### config.mk
export PLATFORM = asap7
export DESIGN_NAME = adc_scan_ctrl_flat
export DESIGN_NICKNAME = d
export VERILOG_FILES = /design/src/rtl/adc_scan_ctrl_pkg.sv /design/src/rtl/adc_scan_ctrl_if.sv /design/src/rtl/adc_scan_ctrl_tick_gen.sv /design/src/rtl/adc_scan_ctrl.sv /design/src/flat_wrapper.sv
export SDC_FILE = /design/constraint.sdc
export NUM_CORES = 1
export LEC_CHECK = 0
export ABC_CLOCK_PERIOD_IN_PS = 690
export BUFFER_PORTS_ARGS = -buffer_cell BUFx2_ASAP7_75t_R
export CAP_MARGIN = 20
export CORE_UTILIZATION = 35
export CORNER = TC
export DETAILED_ROUTE_END_ITERATION = 7
export GPL_ROUTABILITY_DRIVEN = 0
export SLEW_MARGIN = 20
export SYNTH_ARGS = -nofsm -noshare
export SYNTH_HDL_FRONTEND = slang
export SYNTH_HIERARCHICAL = 1
export SYNTH_MINIMUM_KEEP_SIZE = 0
export SYNTH_SLANG_ARGS = --single-unit
export TNS_END_PERCENT = 5
### constraint.sdc
# times in ps, capacitances in fF
create_clock -name clk -period 690 [get_ports clk]
set_clock_uncertainty 5 [all_clocks]
set_input_delay 138 -clock clk [delete_from_list [all_inputs] [get_ports clk]]
set_output_delay 138 -clock clk [all_outputs]
set_load 0.5 [all_outputs]
### src/rtl/adc_scan_ctrl_pkg.sv
`default_nettype none
// ============================================================================
// Module : adc_scan_ctrl_pkg
// Brief  : Shared channel geometry and FSM encoding for the ADC scan controller.
// Rev    : 1.0
// ============================================================================
package adc_scan_ctrl_pkg;

    localparam int c_NUM_CHAN = 8;
    localparam int c_CHAN_W   = 3;

    typedef logic [c_CHAN_W-1:0] chan_t;

    typedef enum logic [1:0] {
        ST_WAIT  = 2'd0,
        ST_CHECK = 2'd1,
        ST_EMIT  = 2'd2,
        ST_HOST  = 2'd3
    } state_t;

    // Channel pointer advances 0..7 and wraps naturally in 3 bits.
    function automatic chan_t next_chan(input chan_t c);
        return c + chan_t'(1);
    endfunction

endpackage
`default_nettype wire

### src/rtl/adc_scan_ctrl_if.sv
`default_nettype none
// ============================================================================
// Module : adc_scan_ctrl_if
// Brief  : ADC bank, host read and change-event signals of the scan controller.
// Rev    : 1.0
// ============================================================================
interface adc_scan_ctrl_if #(
    parameter int ADC_WIDTH = 8
);
    import adc_scan_ctrl_pkg::*;

    logic                 enable;
    chan_t                adc_addr;
    logic [ADC_WIDTH-1:0] adc_q;
    logic                 host_req;
    chan_t                host_addr;
    logic                 host_ack;
    logic [ADC_WIDTH-1:0] host_data;
    logic                 evt_valid;
    logic                 evt_ready;
    chan_t                evt_chan;
    logic [ADC_WIDTH-1:0] evt_value;

    modport slave (
        input  enable, adc_q, host_req, host_addr, evt_ready,
        output adc_addr, host_ack, host_data, evt_valid, evt_chan, evt_value
    );

    modport master (
        output enable, adc_q, host_req, host_addr, evt_ready,
        input  adc_addr, host_ack, host_data, evt_valid, evt_chan, evt_value
    );

endinterface
`default_nettype wire

### src/rtl/adc_scan_ctrl_tick_gen.sv
`default_nettype none
// ============================================================================
// Module : tick_gen
// Brief  : Poll-rate divider; one-cycle tick every SCAN_DIV enabled cycles.
// Rev    : 1.0
// ============================================================================
module tick_gen #(
    parameter int SCAN_DIV = 16000
) (
    input  wire logic clk,
    input  wire logic reset,
    input  wire logic enable,
    output logic      tick
);

    localparam int c_CNT_W = (SCAN_DIV > 2) ? $clog2(SCAN_DIV) : 1;
    localparam logic [c_CNT_W-1:0] c_TERM = c_CNT_W'(SCAN_DIV - 1);

    logic [c_CNT_W-1:0] r_count;
    logic               w_term;

    assign w_term = (r_count == c_TERM);
    assign tick   = enable & w_term;

    // Count freezes while disabled so the poll phase resumes where it left off.
    always_ff @(posedge clk or posedge reset) begin
        if (reset) begin
            r_count <= '0;
        end else if (enable) begin
            r_count <= w_term ? '0 : r_count + c_CNT_W'(1);
        end
    end

endmodule
`default_nettype wire

### src/rtl/adc_scan_ctrl.sv
`default_nettype none
// ============================================================================
// Module : adc_scan_ctrl
// Brief  : Round-robin ADC poller with hysteresis change events and host reads.
// Rev    : 1.0
// ============================================================================
module adc_scan_ctrl
    import adc_scan_ctrl_pkg::*;
#(
    parameter int ADC_WIDTH = 8,
    parameter int SCAN_DIV  = 16000,
    parameter int HYST      = 2
) (
    input  wire logic         clk,
    input  wire logic         reset,
    adc_scan_ctrl_if.slave    bus
);

    localparam logic [ADC_WIDTH:0] c_HYST = (ADC_WIDTH+1)'(HYST);

    state_t               r_state, w_state_nxt;
    chan_t                r_adc_addr, w_adc_addr_nxt;
    chan_t                r_scan_ptr, w_scan_ptr_nxt;
    logic                 r_pending, w_pending_nxt;
    logic [c_NUM_CHAN-1:0] r_seen;
    logic [ADC_WIDTH-1:0] r_last [c_NUM_CHAN];
    logic                 r_host_ack, w_host_ack_nxt;
    logic [ADC_WIDTH-1:0] r_host_data, w_host_data_nxt;
    logic                 r_evt_valid, w_evt_valid_nxt;
    chan_t                r_evt_chan, w_evt_chan_nxt;
    logic [ADC_WIDTH-1:0] r_evt_value, w_evt_value_nxt;
    logic                 w_tick;
    logic                 w_upd;
    logic [ADC_WIDTH:0]   w_q_ext, w_last_ext, w_diff;
    logic                 w_change;

    tick_gen #(
        .SCAN_DIV (SCAN_DIV)
    ) u_tick_gen (
        .clk    (clk),
        .reset  (reset),
        .enable (bus.enable),
        .tick   (w_tick)
    );

    // One extra bit keeps 0x00 vs 0xFF a full-scale change rather than 1.
    assign w_q_ext    = {1'b0, bus.adc_q};
    assign w_last_ext = {1'b0, r_last[r_scan_ptr]};
    assign w_diff     = (w_q_ext >= w_last_ext) ? (w_q_ext - w_last_ext)
                                                : (w_last_ext - w_q_ext);
    assign w_change   = !r_seen[r_scan_ptr] || (w_diff >= c_HYST);

    always_comb begin
        w_state_nxt     = r_state;
        w_adc_addr_nxt  = r_adc_addr;
        w_scan_ptr_nxt  = r_scan_ptr;
        w_pending_nxt   = r_pending | w_tick;
        w_upd           = 1'b0;
        w_host_ack_nxt  = 1'b0;
        w_host_data_nxt = r_host_data;
        w_evt_valid_nxt = r_evt_valid;
        w_evt_chan_nxt  = r_evt_chan;
        w_evt_value_nxt = r_evt_value;
        case (r_state)
            ST_WAIT: begin
                // Host outranks a pending poll; the ack cycle masks the held request.
                if (bus.host_req && !r_host_ack) begin
                    w_adc_addr_nxt = bus.host_addr;
                    w_state_nxt    = ST_HOST;
                end else if (r_pending) begin
                    w_adc_addr_nxt = r_scan_ptr;
                    w_pending_nxt  = w_tick;
                    w_state_nxt    = ST_CHECK;
                end
            end
            ST_CHECK: begin
                if (w_change) begin
                    w_upd           = 1'b1;
                    w_evt_valid_nxt = 1'b1;
                    w_evt_chan_nxt  = r_scan_ptr;
                    w_evt_value_nxt = bus.adc_q;
                    w_state_nxt     = ST_EMIT;
                end else begin
                    w_scan_ptr_nxt = next_chan(r_scan_ptr);
                    w_state_nxt    = ST_WAIT;
                end
            end
            ST_EMIT: begin
                if (r_evt_valid && bus.evt_ready) begin
                    w_evt_valid_nxt = 1'b0;
                    w_scan_ptr_nxt  = next_chan(r_scan_ptr);
                    w_state_nxt     = ST_WAIT;
                end
            end
            ST_HOST: begin
                w_host_data_nxt = bus.adc_q;
                w_host_ack_nxt  = 1'b1;
                w_state_nxt     = ST_WAIT;
            end
            default: w_state_nxt = ST_WAIT;
        endcase
    end

    always_ff @(posedge clk or posedge reset) begin
        if (reset) begin
            r_state     <= ST_WAIT;
            r_adc_addr  <= '0;
            r_scan_ptr  <= '0;
            r_pending   <= 1'b0;
            r_seen      <= '0;
            r_host_ack  <= 1'b0;
            r_host_data <= '0;
            r_evt_valid <= 1'b0;
            r_evt_chan  <= '0;
            r_evt_value <= '0;
            for (int i = 0; i < c_NUM_CHAN; i++) begin
                r_last[i] <= '0;
            end
        end else begin
            r_state     <= w_state_nxt;
            r_adc_addr  <= w_adc_addr_nxt;
            r_scan_ptr  <= w_scan_ptr_nxt;
            r_pending   <= w_pending_nxt;
            r_host_ack  <= w_host_ack_nxt;
            r_host_data <= w_host_data_nxt;
            r_evt_valid <= w_evt_valid_nxt;
            r_evt_chan  <= w_evt_chan_nxt;
            r_evt_value <= w_evt_value_nxt;
            if (w_upd) begin
                r_last[r_scan_ptr] <= bus.adc_q;
                r_seen[r_scan_ptr] <= 1'b1;
            end
        end
    end

    assign bus.adc_addr  = r_adc_addr;
    assign bus.host_ack  = r_host_ack;
    assign bus.host_data = r_host_data;
    assign bus.evt_valid = r_evt_valid;
    assign bus.evt_chan  = r_evt_chan;
    assign bus.evt_value = r_evt_value;

endmodule
`default_nettype wire

### src/flat_wrapper.sv
// flat-port wrapper written by rule: the top's interface ports become plain ports
module adc_scan_ctrl_flat import adc_scan_ctrl_pkg::*;
#(
    parameter int ADC_WIDTH = 8,
    parameter int SCAN_DIV  = 16000,
    parameter int HYST      = 2
)
  (clk, reset, bus_enable, bus_adc_q, bus_host_req, bus_host_addr, bus_evt_ready, bus_adc_addr, bus_host_ack, bus_host_data, bus_evt_valid, bus_evt_chan, bus_evt_value);
  adc_scan_ctrl_if #(.ADC_WIDTH(ADC_WIDTH)) bus_i ();
  input  wire logic clk;
  input  wire logic reset;
  input wire logic [$bits(bus_i.enable)-1:0] bus_enable;
  input wire logic [$bits(bus_i.adc_q)-1:0] bus_adc_q;
  input wire logic [$bits(bus_i.host_req)-1:0] bus_host_req;
  input wire logic [$bits(bus_i.host_addr)-1:0] bus_host_addr;
  input wire logic [$bits(bus_i.evt_ready)-1:0] bus_evt_ready;
  output wire logic [$bits(bus_i.adc_addr)-1:0] bus_adc_addr;
  output wire logic [$bits(bus_i.host_ack)-1:0] bus_host_ack;
  output wire logic [$bits(bus_i.host_data)-1:0] bus_host_data;
  output wire logic [$bits(bus_i.evt_valid)-1:0] bus_evt_valid;
  output wire logic [$bits(bus_i.evt_chan)-1:0] bus_evt_chan;
  output wire logic [$bits(bus_i.evt_value)-1:0] bus_evt_value;
  assign bus_i.enable = bus_enable;
  assign bus_i.adc_q = bus_adc_q;
  assign bus_i.host_req = bus_host_req;
  assign bus_i.host_addr = bus_host_addr;
  assign bus_i.evt_ready = bus_evt_ready;
  assign bus_adc_addr = bus_i.adc_addr;
  assign bus_host_ack = bus_i.host_ack;
  assign bus_host_data = bus_i.host_data;
  assign bus_evt_valid = bus_i.evt_valid;
  assign bus_evt_chan = bus_i.evt_chan;
  assign bus_evt_value = bus_i.evt_value;
  adc_scan_ctrl #(.ADC_WIDTH(ADC_WIDTH), .SCAN_DIV(SCAN_DIV), .HYST(HYST)) u_core (.clk(clk), .reset(reset), .bus(bus_i));
endmodule
### asap7_excerpts/config.mk
# Some lines of asap7/config.mk
# A value set with ?= is a default, which the design's own settings replace.
export DONT_USE_CELLS          = *x1p*_ASAP7* *xp*_ASAP7*
export DONT_USE_CELLS          += SDF* ICG*
export MIN_ROUTING_LAYER       ?= M2
export MIN_CLK_ROUTING_LAYER   ?= M4
export MAX_ROUTING_LAYER       ?= M7
### asap7_excerpts/tech.lef
# Some lines of asap7/lef/asap7_tech_1x_201209.lef
LAYER M1
  TYPE ROUTING ;
  DIRECTION VERTICAL ;
  PITCH 0.036 ;
  WIDTH 0.018 ;
END M1
LAYER M2
  TYPE ROUTING ;
  DIRECTION HORIZONTAL ;
  WIDTH 0.018 ;
  PITCH 0.045 0.036 ;
END M2
LAYER M3
  TYPE ROUTING ;
  DIRECTION VERTICAL ;
  PITCH 0.036 ;
  WIDTH 0.018 ;
END M3
LAYER M4
  TYPE ROUTING ;
  DIRECTION HORIZONTAL ;
  PITCH 0.048 ;
  WIDTH 0.024 ;
END M4
LAYER M5
  TYPE ROUTING ;
  DIRECTION VERTICAL ;
  PITCH 0.048 ;
  WIDTH 0.024 ;
END M5
LAYER M6
  TYPE ROUTING ;
  DIRECTION HORIZONTAL ;
  PITCH 0.064 ;
  WIDTH 0.032 ;
END M6
LAYER M7
  TYPE ROUTING ;
  DIRECTION VERTICAL ;
  PITCH 0.064 ;
  WIDTH 0.032 ;
  TYPE ROUTING ;
  DIRECTION VERTICAL ;
END M7
# Some lines of asap7/lef/asap7sc7p5t_28_R_1x_220121a.lef
SITE asap7sc7p5t
  CLASS CORE ;
  SIZE 0.054 BY 0.270 ;
END asap7sc7p5t
### asap7_excerpts/setRC.tcl
# Some lines of asap7/setRC.tcl
# Resistance in kohm and capacitance in fF, per um of wire. Final timing uses extracted values instead.
set_layer_rc -layer M2 -resistance 4.62311E-02 -capacitance 1.84542E-01
set_layer_rc -layer M3 -resistance 3.63251E-02 -capacitance 1.53955E-01
set_layer_rc -layer M4 -resistance 2.03083E-02 -capacitance 1.89434E-01
set_layer_rc -layer M5 -resistance 1.93005E-02 -capacitance 1.71593E-01
set_layer_rc -layer M6 -resistance 1.18619E-02 -capacitance 1.76146E-01
set_layer_rc -layer M7 -resistance 1.25311E-02 -capacitance 1.47030E-01
set_wire_rc -signal -resistance 3.23151E-02 -capacitance 1.73323E-01
set_wire_rc -clock -resistance 5.13971E-02 -capacitance 1.44549E-01
### asap7_excerpts/cells.lib
/* Parts of the Liberty data used for synthesis and timing (excerpt, values as in the source). It
   holds, for a selection of cell families, the type with the most total area after synthesis. It
   also covers part of the worst setup path after synthesis. Some of that path's arcs have their
   delay table, in full. Where several tables fit an arc's edges, the slowest sets its delay; tables
   that set no delay on this path are left out. The other tables are samples, cut to their first
   index points. All files have the units and conditions of the first. Other cells, attributes and
   tables are omitted. */
/* asap7/lib/NLDM/asap7sc7p5t_AO_RVT_TT_nldm_211120.lib.gz */
library (asap7sc7p5t_AO_RVT_TT_nldm_211120) {
  delay_model : table_lookup;
  capacitive_load_unit (1,ff);
  leakage_power_unit : "1pW";
  time_unit : "1ps";
  voltage_unit : "1V";
  nom_temperature : 25;
  nom_voltage : 0.7;
  operating_conditions (PVT_0P7V_25C) {
    process : 1;
    temperature : 25;
    voltage : 0.7;
  }
  lu_table_template (delay_template_7x7_x1) {
    variable_1 : input_net_transition;
    variable_2 : total_output_net_capacitance;
  }
  cell (AO21x1_ASAP7_75t_R) {
    area : 0.08748;
    leakage_power () {
      value : 121.333;
    }
    pin (Y) {
      direction : output;
      function : "(A1 * A2) + (B)";
    }
    pin (A1) {
      direction : input;
      capacitance : 0.556025;
      rise_capacitance : 0.556025;
      fall_capacitance : 0.547479;
    }
    pin (A2) {
      direction : input;
      capacitance : 0.57002;
      rise_capacitance : 0.57002;
      fall_capacitance : 0.56961;
    }
    pin (B) {
      direction : input;
      capacitance : 0.570737;
      rise_capacitance : 0.56451;
      fall_capacitance : 0.570737;
    }
  }
  cell (AOI21x1_ASAP7_75t_R) {
    area : 0.11664;
    pin (Y) {
      direction : output;
      function : "(!A1 * !B) + (!A2 * !B)";
      timing () {
        related_pin : "B";
        timing_sense : negative_unate;
        timing_type : combinational;
        when : "(A1 * !A2)";
        cell_rise (delay_template_7x7_x1) {
          index_1 ("5, 10, 20, 40, 80, 160, 320");
          index_2 ("0.36, 0.72, 1.44, 2.88, 5.76, 11.52, 23.04");
          values ( \
            "8.80199, 10.2761, 13.1697, 18.8431, 30.0584, 52.3643, 96.8933", \
            "10.3047, 11.7541, 14.7002, 20.4118, 31.6265, 53.9589, 98.4339", \
            "13.0771, 14.8806, 17.9231, 23.5692, 34.8207, 57.2122, 101.641", \
            "16.8376, 19.17, 23.2923, 30.0869, 41.5055, 63.7484, 108.211", \
            "21.7051, 24.8988, 30.3837, 39.5375, 54.1464, 77.5279, 121.396", \
            "28.1571, 32.4026, 39.7459, 52.1511, 71.3536, 102.296, 149.052", \
            "36.7224, 42.3474, 52.0501, 68.4358, 94.4841, 135.466, 197.9" \
          );
        }
      }
    }
    pin (A1) {
      direction : input;
      capacitance : 1.11252;
      rise_capacitance : 1.09883;
      fall_capacitance : 1.11252;
    }
    pin (A2) {
      direction : input;
      capacitance : 0.963289;
      rise_capacitance : 0.963289;
      fall_capacitance : 0.962465;
    }
    pin (B) {
      direction : input;
      capacitance : 1.13437;
      rise_capacitance : 1.13437;
      fall_capacitance : 1.1324;
    }
  }
}
/* asap7/lib/NLDM/asap7sc7p5t_INVBUF_RVT_TT_nldm_220122.lib.gz */
library (asap7sc7p5t_INVBUF_RVT_TT_nldm_211120) {
  lu_table_template (delay_template_7x7_x1) {
    variable_1 : input_net_transition;
    variable_2 : total_output_net_capacitance;
  }
  cell (BUFx12f_ASAP7_75t_R) {
    area : 0.26244;
    pin (Y) {
      direction : output;
      function : "A";
      timing () {
        related_pin : "A";
        timing_sense : positive_unate;
        timing_type : combinational;
        cell_fall (delay_template_7x7_x1) {
          index_1 ("5, 10, 20, 40, 80, 160, 320");
          index_2 ("5.76, 11.52, 23.04, 46.08, 92.16, 184.32, 368.64");
          values ( \
            "16.2531, 18.6136, 22.5512, 29.5339, 42.7988, 68.9533, 121.104", \
            "18.1214, 20.4883, 24.4453, 31.4325, 44.7167, 70.8636, 122.995", \
            "21.6225, 23.9807, 27.9103, 34.9016, 48.1752, 74.3416, 126.496", \
            "27.5888, 30.0249, 34.0631, 41.1239, 54.4568, 80.5981, 132.747", \
            "35.7581, 38.3931, 42.6129, 49.87, 63.2443, 89.4197, 141.538", \
            "46.9161, 49.8208, 54.4359, 61.9201, 75.4442, 101.596, 153.748", \
            "62.2664, 65.6266, 70.7808, 78.7848, 92.6449, 118.666, 170.649" \
          );
        }
      }
    }
    pin (A) {
      direction : input;
      capacitance : 2.34288;
      rise_capacitance : 2.34288;
      fall_capacitance : 2.34141;
    }
  }
}
/* asap7/lib/NLDM/asap7sc7p5t_OA_RVT_TT_nldm_211120.lib.gz */
library (asap7sc7p5t_OA_RVT_TT_nldm_211120) {
  power_lut_template (power_template_7x7_x1) {
    variable_1 : input_transition_time;
    variable_2 : total_output_net_capacitance;
  }
  cell (OA21x2_ASAP7_75t_R) {
    area : 0.10206;
    leakage_power () {
      value : 177.822;
    }
    pin (Y) {
      direction : output;
      function : "(A1 * B) + (A2 * B)";
      internal_power () {
        related_pin : "B";
        when : "(!A1 * A2)";
        rise_power (power_template_7x7_x1) {
          index_1 ("5, 10");
          index_2 ("1.44, 2.88");
          values ( \
            "0.171632, 0.179926", \
            "0.167973, 0.176017" \
          );
        }
      }
    }
    pin (A1) {
      direction : input;
      capacitance : 0.554684;
      rise_capacitance : 0.547145;
      fall_capacitance : 0.554684;
    }
    pin (A2) {
      direction : input;
      capacitance : 0.584891;
      rise_capacitance : 0.583924;
      fall_capacitance : 0.584891;
    }
    pin (B) {
      direction : input;
      capacitance : 0.572654;
      rise_capacitance : 0.572654;
      fall_capacitance : 0.565111;
    }
  }
}
/* asap7/lib/NLDM/asap7sc7p5t_SEQ_RVT_TT_nldm_220123.lib */
library (asap7sc7p5t_SEQ_RVT_TT_nldm_220123) {
  power_lut_template (passive_power_template_7x1) {
    variable_1 : input_transition_time;
  }
  cell (DFFASRHQNx1_ASAP7_75t_R) {
    area : 0.37908;
    leakage_power () {
      value : 288.555;
    }
    pin (QN) {
      direction : output;
      function : "IQN";
    }
    pin (CLK) {
      direction : input;
      capacitance : 0.462899;
      rise_capacitance : 0.462899;
      fall_capacitance : 0.461096;
      internal_power () {
        when : "(!D * !RESETN * !SETN * !QN)";
        rise_power (passive_power_template_7x1) {
          index_1 ("5, 10, 20");
          values ( \
            "0.267014, 0.264108, 0.259228" \
          );
        }
      }
    }
    pin (D) {
      direction : input;
      capacitance : 0.561679;
      rise_capacitance : 0.561679;
      fall_capacitance : 0.558755;
    }
    pin (RESETN) {
      direction : input;
      capacitance : 0.73979;
      rise_capacitance : 0.73979;
      fall_capacitance : 0.737324;
    }
    pin (SETN) {
      direction : input;
      capacitance : 1.07945;
      rise_capacitance : 1.07724;
      fall_capacitance : 1.07945;
    }
    ff (IQN,IQNN) {
      clear : "!SETN";
      clocked_on : "CLK";
      next_state : "!D";
      preset : "!RESETN";
    }
  }
}
/* asap7/lib/NLDM/asap7sc7p5t_SIMPLE_RVT_TT_nldm_211120.lib.gz */
library (asap7sc7p5t_SIMPLE_RVT_TT_nldm_211120) {
  lu_table_template (delay_template_7x7_x1) {
    variable_1 : input_net_transition;
    variable_2 : total_output_net_capacitance;
  }
  cell (OR5x1_ASAP7_75t_R) {
    area : 0.11664;
    pin (Y) {
      direction : output;
      function : "(A) + (B) + (C) + (D) + (E)";
      timing () {
        related_pin : "E";
        timing_sense : positive_unate;
        timing_type : combinational;
        cell_fall (delay_template_7x7_x1) {
          index_1 ("5, 10, 20, 40, 80, 160, 320");
          index_2 ("0.72, 1.44, 2.88, 5.76, 11.52, 23.04, 46.08");
          values ( \
            "45.4282, 49.9858, 57.2298, 69.0952, 89.6148, 127.793, 202.651", \
            "46.5301, 51.051, 58.3369, 70.1981, 90.7104, 128.885, 203.747", \
            "48.4148, 52.9409, 60.2208, 72.0801, 92.6114, 130.787, 205.631", \
            "51.6454, 56.1852, 63.4548, 75.3126, 95.836, 134.026, 208.878", \
            "56.4926, 61.1164, 68.4875, 80.4544, 101.062, 139.182, 214.048", \
            "62.7173, 67.5539, 75.1443, 87.3886, 108.389, 146.953, 221.826", \
            "71.0968, 76.2651, 84.3625, 97.1768, 118.579, 157.382, 232.573" \
          );
        }
      }
    }
    pin (A) {
      direction : input;
      capacitance : 0.516661;
      rise_capacitance : 0.516661;
      fall_capacitance : 0.515297;
    }
    pin (B) {
      direction : input;
      capacitance : 0.469667;
      rise_capacitance : 0.458156;
      fall_capacitance : 0.469667;
    }
    pin (C) {
      direction : input;
      capacitance : 0.468006;
      rise_capacitance : 0.456165;
      fall_capacitance : 0.468006;
    }
    pin (D) {
      direction : input;
      capacitance : 0.468636;
      rise_capacitance : 0.457041;
      fall_capacitance : 0.468636;
    }
    pin (E) {
      direction : input;
      capacitance : 0.505944;
      rise_capacitance : 0.493509;
      fall_capacitance : 0.505944;
    }
  }
}
* After elaboration in Yosys (flattened, before gate mapping) *
Cells that the tools add are included.

storage, ports and cells
  flip-flop bits (word level) = 116
  bits of input ports = 16
  output and inout port bits = 24
  logic and storage cells = 87

cells by class
  add/sub/neg operators = 4
  order comparisons = 6
  equality and inequality tests = 8
  muxes and demuxes = 31
  bitwise logic cells = 4
  reductions and logical operators = 15

operators by type and width
  operator                                                               number
  64-bit bitwise mux                                                     1
  8-bit binary-select mux with 3-bit select                              1
  8-bit demux with 3-bit select                                          1
  8-bit 2-to-1 mux                                                       3
  8-bit by 8-bit subtractor with 9-bit output                            2
  14-bit by 1-bit adder with 14-bit output, second input constant        1
  14-bit equality test, second input constant                            1
  14-bit 2-to-1 mux                                                      1
  3-bit 2-to-1 mux                                                       4
  1-bit 2-to-1 mux                                                       10
  9-bit by 2-bit >= comparator with 1-bit output, second input constant  1
  9-bit 2-to-1 mux                                                       1
  8-bit >= comparator                                                    1
  2-bit 2-to-1 mux                                                       4
  8-bit bitwise OR                                                       1
  2-bit case mux with 4 select lines                                     1
  3-bit case mux with 2 select lines                                     1
  2-bit AND reduction                                                    3
  3-bit AND reduction                                                    2
  2-bit equality test, second input constant                             2
  4-bit >= comparator, second input constant                             1
  1-bit logical AND                                                      4
  3-bit by 4-bit < comparator with 1-bit output, second input constant   1
  4-bit by 1-bit < comparator with 1-bit output, second input constant   1
  other kinds (16)                                                       19

* Depth between registers and ports, before layout *
  depth after elaboration = 10
  depth in mapped cells = 21
  mapped depth without buffers = 16

* Hierarchy *
The synthesis kept the hierarchy.

by module, submodules not included
  module         times used  cells each  area an instance (µm²)  seq. area each (µm²)
  adc_scan_ctrl  1           643         88.588                  38.666
  tick_gen       1           76          11.358                  5.307

* Worst setup path before layout *
OpenSTA, ideal clock, no wires.

  path kind = reg-to-reg
  start point = register u_core.r_scan_ptr[0]
  end point = register u_core/r_last[60] in the netlist's numbering
  setup time = 25.3 ps
  data arrival time = 660.1 ps
  data required time = 659.7 ps
  slack = -0.4 ps
  stages on the path, launching flop included = 22
  cells stage by stage = DFFASRHQNx1 -> BUFx2 -> BUFx2 -> BUFx2 -> NAND2x1 -> AO32x1 -> OR3x1 -> INVx1 -> FAx1 -> INVx1 -> NAND2x1 -> AO33x2 -> OR5x1 -> AND2x4 -> OR3x1 -> AO21x1 -> OR4x1 -> BUFx6f -> BUFx12f -> BUFx6f -> AND3x1 -> AOI21x1

between the ends
  longest elaborated chain between the ends = 10
  elaborated cells between the ends (all ways) = 21
  classes of those cells = add/sub (2); order compare (4); mux (11); bitwise (1); reduce/logical (3)

RTL lines
  what                                                                 RTL line                                   text
  from (decl)                                                          adc_scan_ctrl.sv:23                        chan_t r_scan_ptr, w_scan_ptr_nxt;
  from (signal assigned)                                               adc_scan_ctrl.sv:122                       r_scan_ptr <= w_scan_ptr_nxt;
  3-bit NOT with 4-bit output (not written as such)                    adc_scan_ctrl.sv:48, adc_scan_ctrl.sv:130
  8-bit binary-select mux with 3-bit select                            adc_scan_ctrl.sv:48                        assign w_last_ext = {1'b0, r_last[r_scan_ptr]};
  8-bit 2-to-1 mux (not written as such) (2 in series)                 adc_scan_ctrl.sv:48
  8-bit by 8-bit subtractor with 9-bit output (tied with other cells)  adc_scan_ctrl.sv:50                        : (w_last_ext - w_q_ext);
  9-bit 2-to-1 mux                                                     adc_scan_ctrl.sv:49                        assign w_diff = (w_q_ext >= w_last_ext) ? (w_q_ext - w_last_ext)
  9-bit by 2-bit >= comparator with 1-bit output                       adc_scan_ctrl.sv:51                        assign w_change = !r_seen[r_scan_ptr] || (w_diff >= c_HYST);
  1-bit logical OR                                                     adc_scan_ctrl.sv:51
  1-bit 2-to-1 mux                                                     adc_scan_ctrl.sv:77                        if (w_change) begin
  1-bit 2-to-1 mux                                                     adc_scan_ctrl.sv:64                        case (r_state)
  to (signal, indexed assignment)                                      adc_scan_ctrl.sv:130                       r_last[r_scan_ptr] <= bus.adc_q;
  to (decl)                                                            adc_scan_ctrl.sv:26                        logic [ADC_WIDTH-1:0] r_last [c_NUM_CHAN];

Parallel ways exist; a longest one is shown, timed or not. The select of a mux whose other input is x is not followed.
A chain may end at the register's enable or synchronous reset.

* Worst setup path in the final report *
  start point = register u_core.r_scan_ptr[0]
  end point = register u_core/r_last[4] in the netlist's numbering

Same word-level chain as after synthesis.

* Use of the excerpt's cells after synthesis *
instances and area
  cell type         number  total area (µm²)
  DFFASRHQNx1       116     43.973
  OA21x2            68      6.940
  AO21x1            76      6.648
  AOI21x1           39      4.549
  OR5x1             8       0.933
  BUFx12f           1       0.262
  other types (34)  411     36.640
  total             719     99.946

* Cell delays on the worst setup path before layout *
OpenSTA, ideal clock, no wires.

start of the path
  path kind = reg-to-reg
  launch clock arrival = 0.0 ps

arc by arc
  cell type    pins       edges         input transition (ps)  fanout  load (fF)  arc delay (ps)
  DFFASRHQNx1  CLK -> QN  rise -> rise  0.0                    2       1.74       56.5
  BUFx2        A -> Y     rise -> rise  29.0                   10      5.39       33.3
  BUFx2        A -> Y     rise -> rise  27.6                   10      7.44       37.0
  BUFx2        A -> Y     rise -> rise  36.3                   10      6.95       38.5
  NAND2x1      A -> Y     rise -> fall  34.4                   1       0.41       11.3
  AO32x1       A2 -> Y    fall -> fall  11.7                   1       0.59       29.1
  OR3x1        A -> Y     fall -> fall  11.1                   3       2.88       36.6
  INVx1        A -> Y     fall -> rise  26.1                   2       2.98       23.7
  FAx1         CI -> CON  rise -> fall  31.4                   3       2.13       31.0
  INVx1        A -> Y     fall -> rise  41.8                   2       1.98       23.9
  NAND2x1      B -> Y     rise -> fall  27.8                   2       1.63       15.3
  AO33x2       B3 -> Y    fall -> fall  18.0                   4       3.15       49.6
  OR5x1        E -> Y     fall -> fall  21.4                   4       2.96       60.8
  AND2x4       B -> Y     fall -> fall  32.0                   5       3.05       27.6
  OR3x1        A -> Y     fall -> fall  11.0                   1       0.57       26.3
  AO21x1       A2 -> Y    fall -> fall  11.0                   2       1.04       21.9
  OR4x1        D -> Y     fall -> fall  11.9                   1       1.20       40.8
  BUFx6f       A -> Y     fall -> fall  17.5                   7       6.06       22.8
  BUFx12f      A -> Y     fall -> fall  11.7                   10      16.54      22.8
  BUFx6f       A -> Y     fall -> fall  15.4                   10      5.43       21.6
  AND3x1       B -> Y     fall -> fall  10.9                   1       1.13       18.2
  AOI21x1      B -> Y     fall -> rise  11.8                   1       0.56       11.6

end of the path
  data arrival time = 660.1 ps
  data required time = 659.7 ps
  slack = -0.4 ps

==> metrics.yaml <==
outcome: "complete, no violations"
cp.required_ps: 748
seqCellArea_um2: 44.0
ys_ff_latch: 116
cts_buffer_depth: 2
arrival_ps: 738
area_growth_pct: 17.9
final_layout_size_suffix_gt1_share_pct: 30.7
crit_chain: "BUFx6f > AND2x2 > OA211x2 > AO21x1 > OA21x2 > INVx1 > FAx1 > INVx1 > NAND2x1 > AO33x2 > OR5x1 > AND2x4 > OR3x1 > AO21x1 > OR4x1 > BUFx6f > BUFx3 > NAND2x2 > OA21x2"
multiInputGateArea_um2: 48.0
cts-root-buf: "BUFx4"
hold_buffers: 0
avgViaCountPerCell: 7.21
final_area_um2: 118
core_um2: 282
place_hpwl_mm: 1.71
pwr-share-clk_pct: 18.1
worstSetupStartpointType: "flop"
drv_cap: 0
grt_pass1_vias: 6396
clock_latency_ps: 87
cts_max_level: 4
synth_top_area_share_pct: 44.0
diodes: 0
cts_tree: "built"
min_path_type: "reg -> reg"
yosysMostFrequentCell: "DFFASRHQNx1"
fin_crit_ps: 679
layout.nets: 911
finalCritPeriodShare_pct: 98.4
grt_pass1_wl_mm: 3.62
n_fill_cell: 1403
p_leak_nw: 86.9
yosysWarnings: 34
relSlewSlack_pct: 32.4
ys.flop_type: "DFFASRHQNx1"
crit_type: "reg -> reg"
wire_per_inst_um: 2.33
cts_buffers: 17
drtIter0Drc: 193
cts_num_sinks: 116
fin_util_pct: 41.8
num_rows: 62
fmax_ghz: 1.47
overflow: 0
critPathMaxStageDelay_ps: 78
drtPass1Iterations: 4
slew_viol_final: 0
cp_slowest_cell: "DFFASRHQNx1"
clk_pin_slew_ps: 15
wl_mm: 2.40
die_h_um: 18.9
synth_area_leader_cell: "DFFASRHQNx1"
place_ws_ps: 9.51
synthTopCellsByCount: "DFFASRHQNx1 (116), INVx1 (95), AO21x1 (76)"
syn_area_um2: 99.9
floorplan.initialDensity_pct: 35.4
switching_power_uw: 483
pwr-share-seq_pct: 28.9
place_area_um2: 111
grt_usage_pct: 8.13
switching_share_pct: 38.6
finalSetupTns_ps: 0
dieArea_um2: 357
internal_power_uw: 770
reg2reg_slack_ps: 11
cp-end-kind: "flop"
power.total_mw: 1.25
crit_family: "simple AND/OR/NAND/NOR gates"
ios: 40
vdd_drop_max_mv: 2.80
hold_viol_final: 0
power_frac_comb_pct: 53.0
power_density_mw_per_mm2: 10600
fp.dieW_um: 18.9
ant_nets: 0
ys_top_cells_by_area: "DFFASRHQNx1 (44%), OA21x2 (6.9%), AO21x1 (6.7%)"
worst-slew-pin-transition_ps: 216
grt_max_degree: 69
critPathMaxFanout: 10
crit_buf_inv: 5
yosysSeqAreaShare_pct: 44.0
syn_inst: 719
synth.distinct_cells: 40
avgSynthCellArea_um2: 0.139
synth-async-reset-ratio_pct: 100
setup_viol: 0
route.detailed.drc: 0
via_count: 7427
portBuffers: 39
setup_ws_ps: 10.8
[worst paths after layout]
kind                                      start                      endpoint  cells past startpoint
max reg2reg                u_core/r_scan_ptr[0]              u_core/r_last[4]                     19
max                        u_core/r_scan_ptr[0]              u_core/r_last[4]                     19
min in group asynchronous                 reset  u_core/u_tick_gen/r_count[3]                      2
min reg2reg                    u_core/r_seen[3]              u_core/r_seen[3]                      1
min                            u_core/r_seen[3]              u_core/r_seen[3]                      1
max in group asynchronous                 reset              u_core/r_last[0]                      3
[kinds of logic (layout without fill, tap and decap cells)]
family                     count (synthesis)  in the layout  share of synthesized area (%)
AOI/OAI and AO/OA                        240            240                           25.2
and+or+nand+nor                          200            200                           19.1
buffers and inverters                    138            211                           7.98
DFF                                      116            116                           44.0
xor gates and xnor gates                  17             17                           2.73
adders and majority gates                  6              6                          0.934
other                                      2            116                         0.0875
[metrics by stage]
step	hold WS (ps)	instances
after floorplan	48.9	833
after detailed placement	51.5	987
after CTS	51.2	1019
final	50.7	1030
after global routing	53.8	1030
after global placement	50.9	987
[placed cells by master (no fill, tap or decap), drive strengths merged]
master	count
OA211	33
OAI21	10
BUF	102
CKINVDC	3
OR4	8
AND5	4
AO221	1
AO21	76
DFFASRHQN	116
NAND3	4
AO22	4
NOR3	2
AND3	43
XOR2	2
AND2	16
NOR2	13
OR2	6
AO32	4
AOI21	39
MAJ	4
TIEHI	116
AOI221	1
XNOR2	15
OR3	26
AOI22	1
AO33	2
INV	106
OR5	8
AO31	1
FA	2
OA21	68
AND4	7
NAND2	63
[layout make-up]
cell class	instances	share of cell area, %
multi-input combinational	463	40.7
tap	124	3.07
timing repair buffer	83	6.09
inverter	96	3.61
clock buffer	19	3.18
clock inverter	13	1.73
sequential	116	37.3
tie	116	4.31
[what timing repair did]
action | 4_1_cts | 5_1_grt
endpoints found under the setup margin | 0 | 57
setup buffers | 0 | 10
gates resized for setup | 0 | 5
[flip-flops by register name (all words and copies together), names as in the netlist]
| signal | flops |
|---|---|
| u_core/bus.host_ack | 1 |
| u_core/bus.adc_addr | 3 |
| u_core/r_last | 64 |
| u_core/r_scan_ptr | 3 |
| u_core/bus.evt_value | 8 |
| u_core/bus.host_data | 8 |
| u_core/r_pending | 1 |
| u_core/r_seen | 8 |
| u_core/r_state | 2 |
| u_core/bus.evt_valid | 1 |
| u_core/bus.evt_chan | 3 |
| u_core/u_tick_gen/r_count | 14 |
[power by group through the flow]
stage	Combinational [mW]	Sequential [mW]	Clock, mW
2_1_floorplan	0.562	0.355	0
3_3_place_gp	0.650	0.365	0
3_5_place_dp	0.649	0.366	0
4_1_cts	0.651	0.362	0.229
5_1_grt	0.693	0.366	0.236
6_report	0.665	0.362	0.227
[routing by layer]
metal / track usage [%] / vias to the layer above / wire length, um
M1: - / 2698 / -
M2: 20.1 / 4254 / 954
M3: 15.7 / 426 / 1190
M4: 2.03 / 49 / 209
M5: 2.00 / 0 / 48
M6: 0 / 0 / 0
M7: 0 / - / 0
Power figures use the tool's default switching activity.
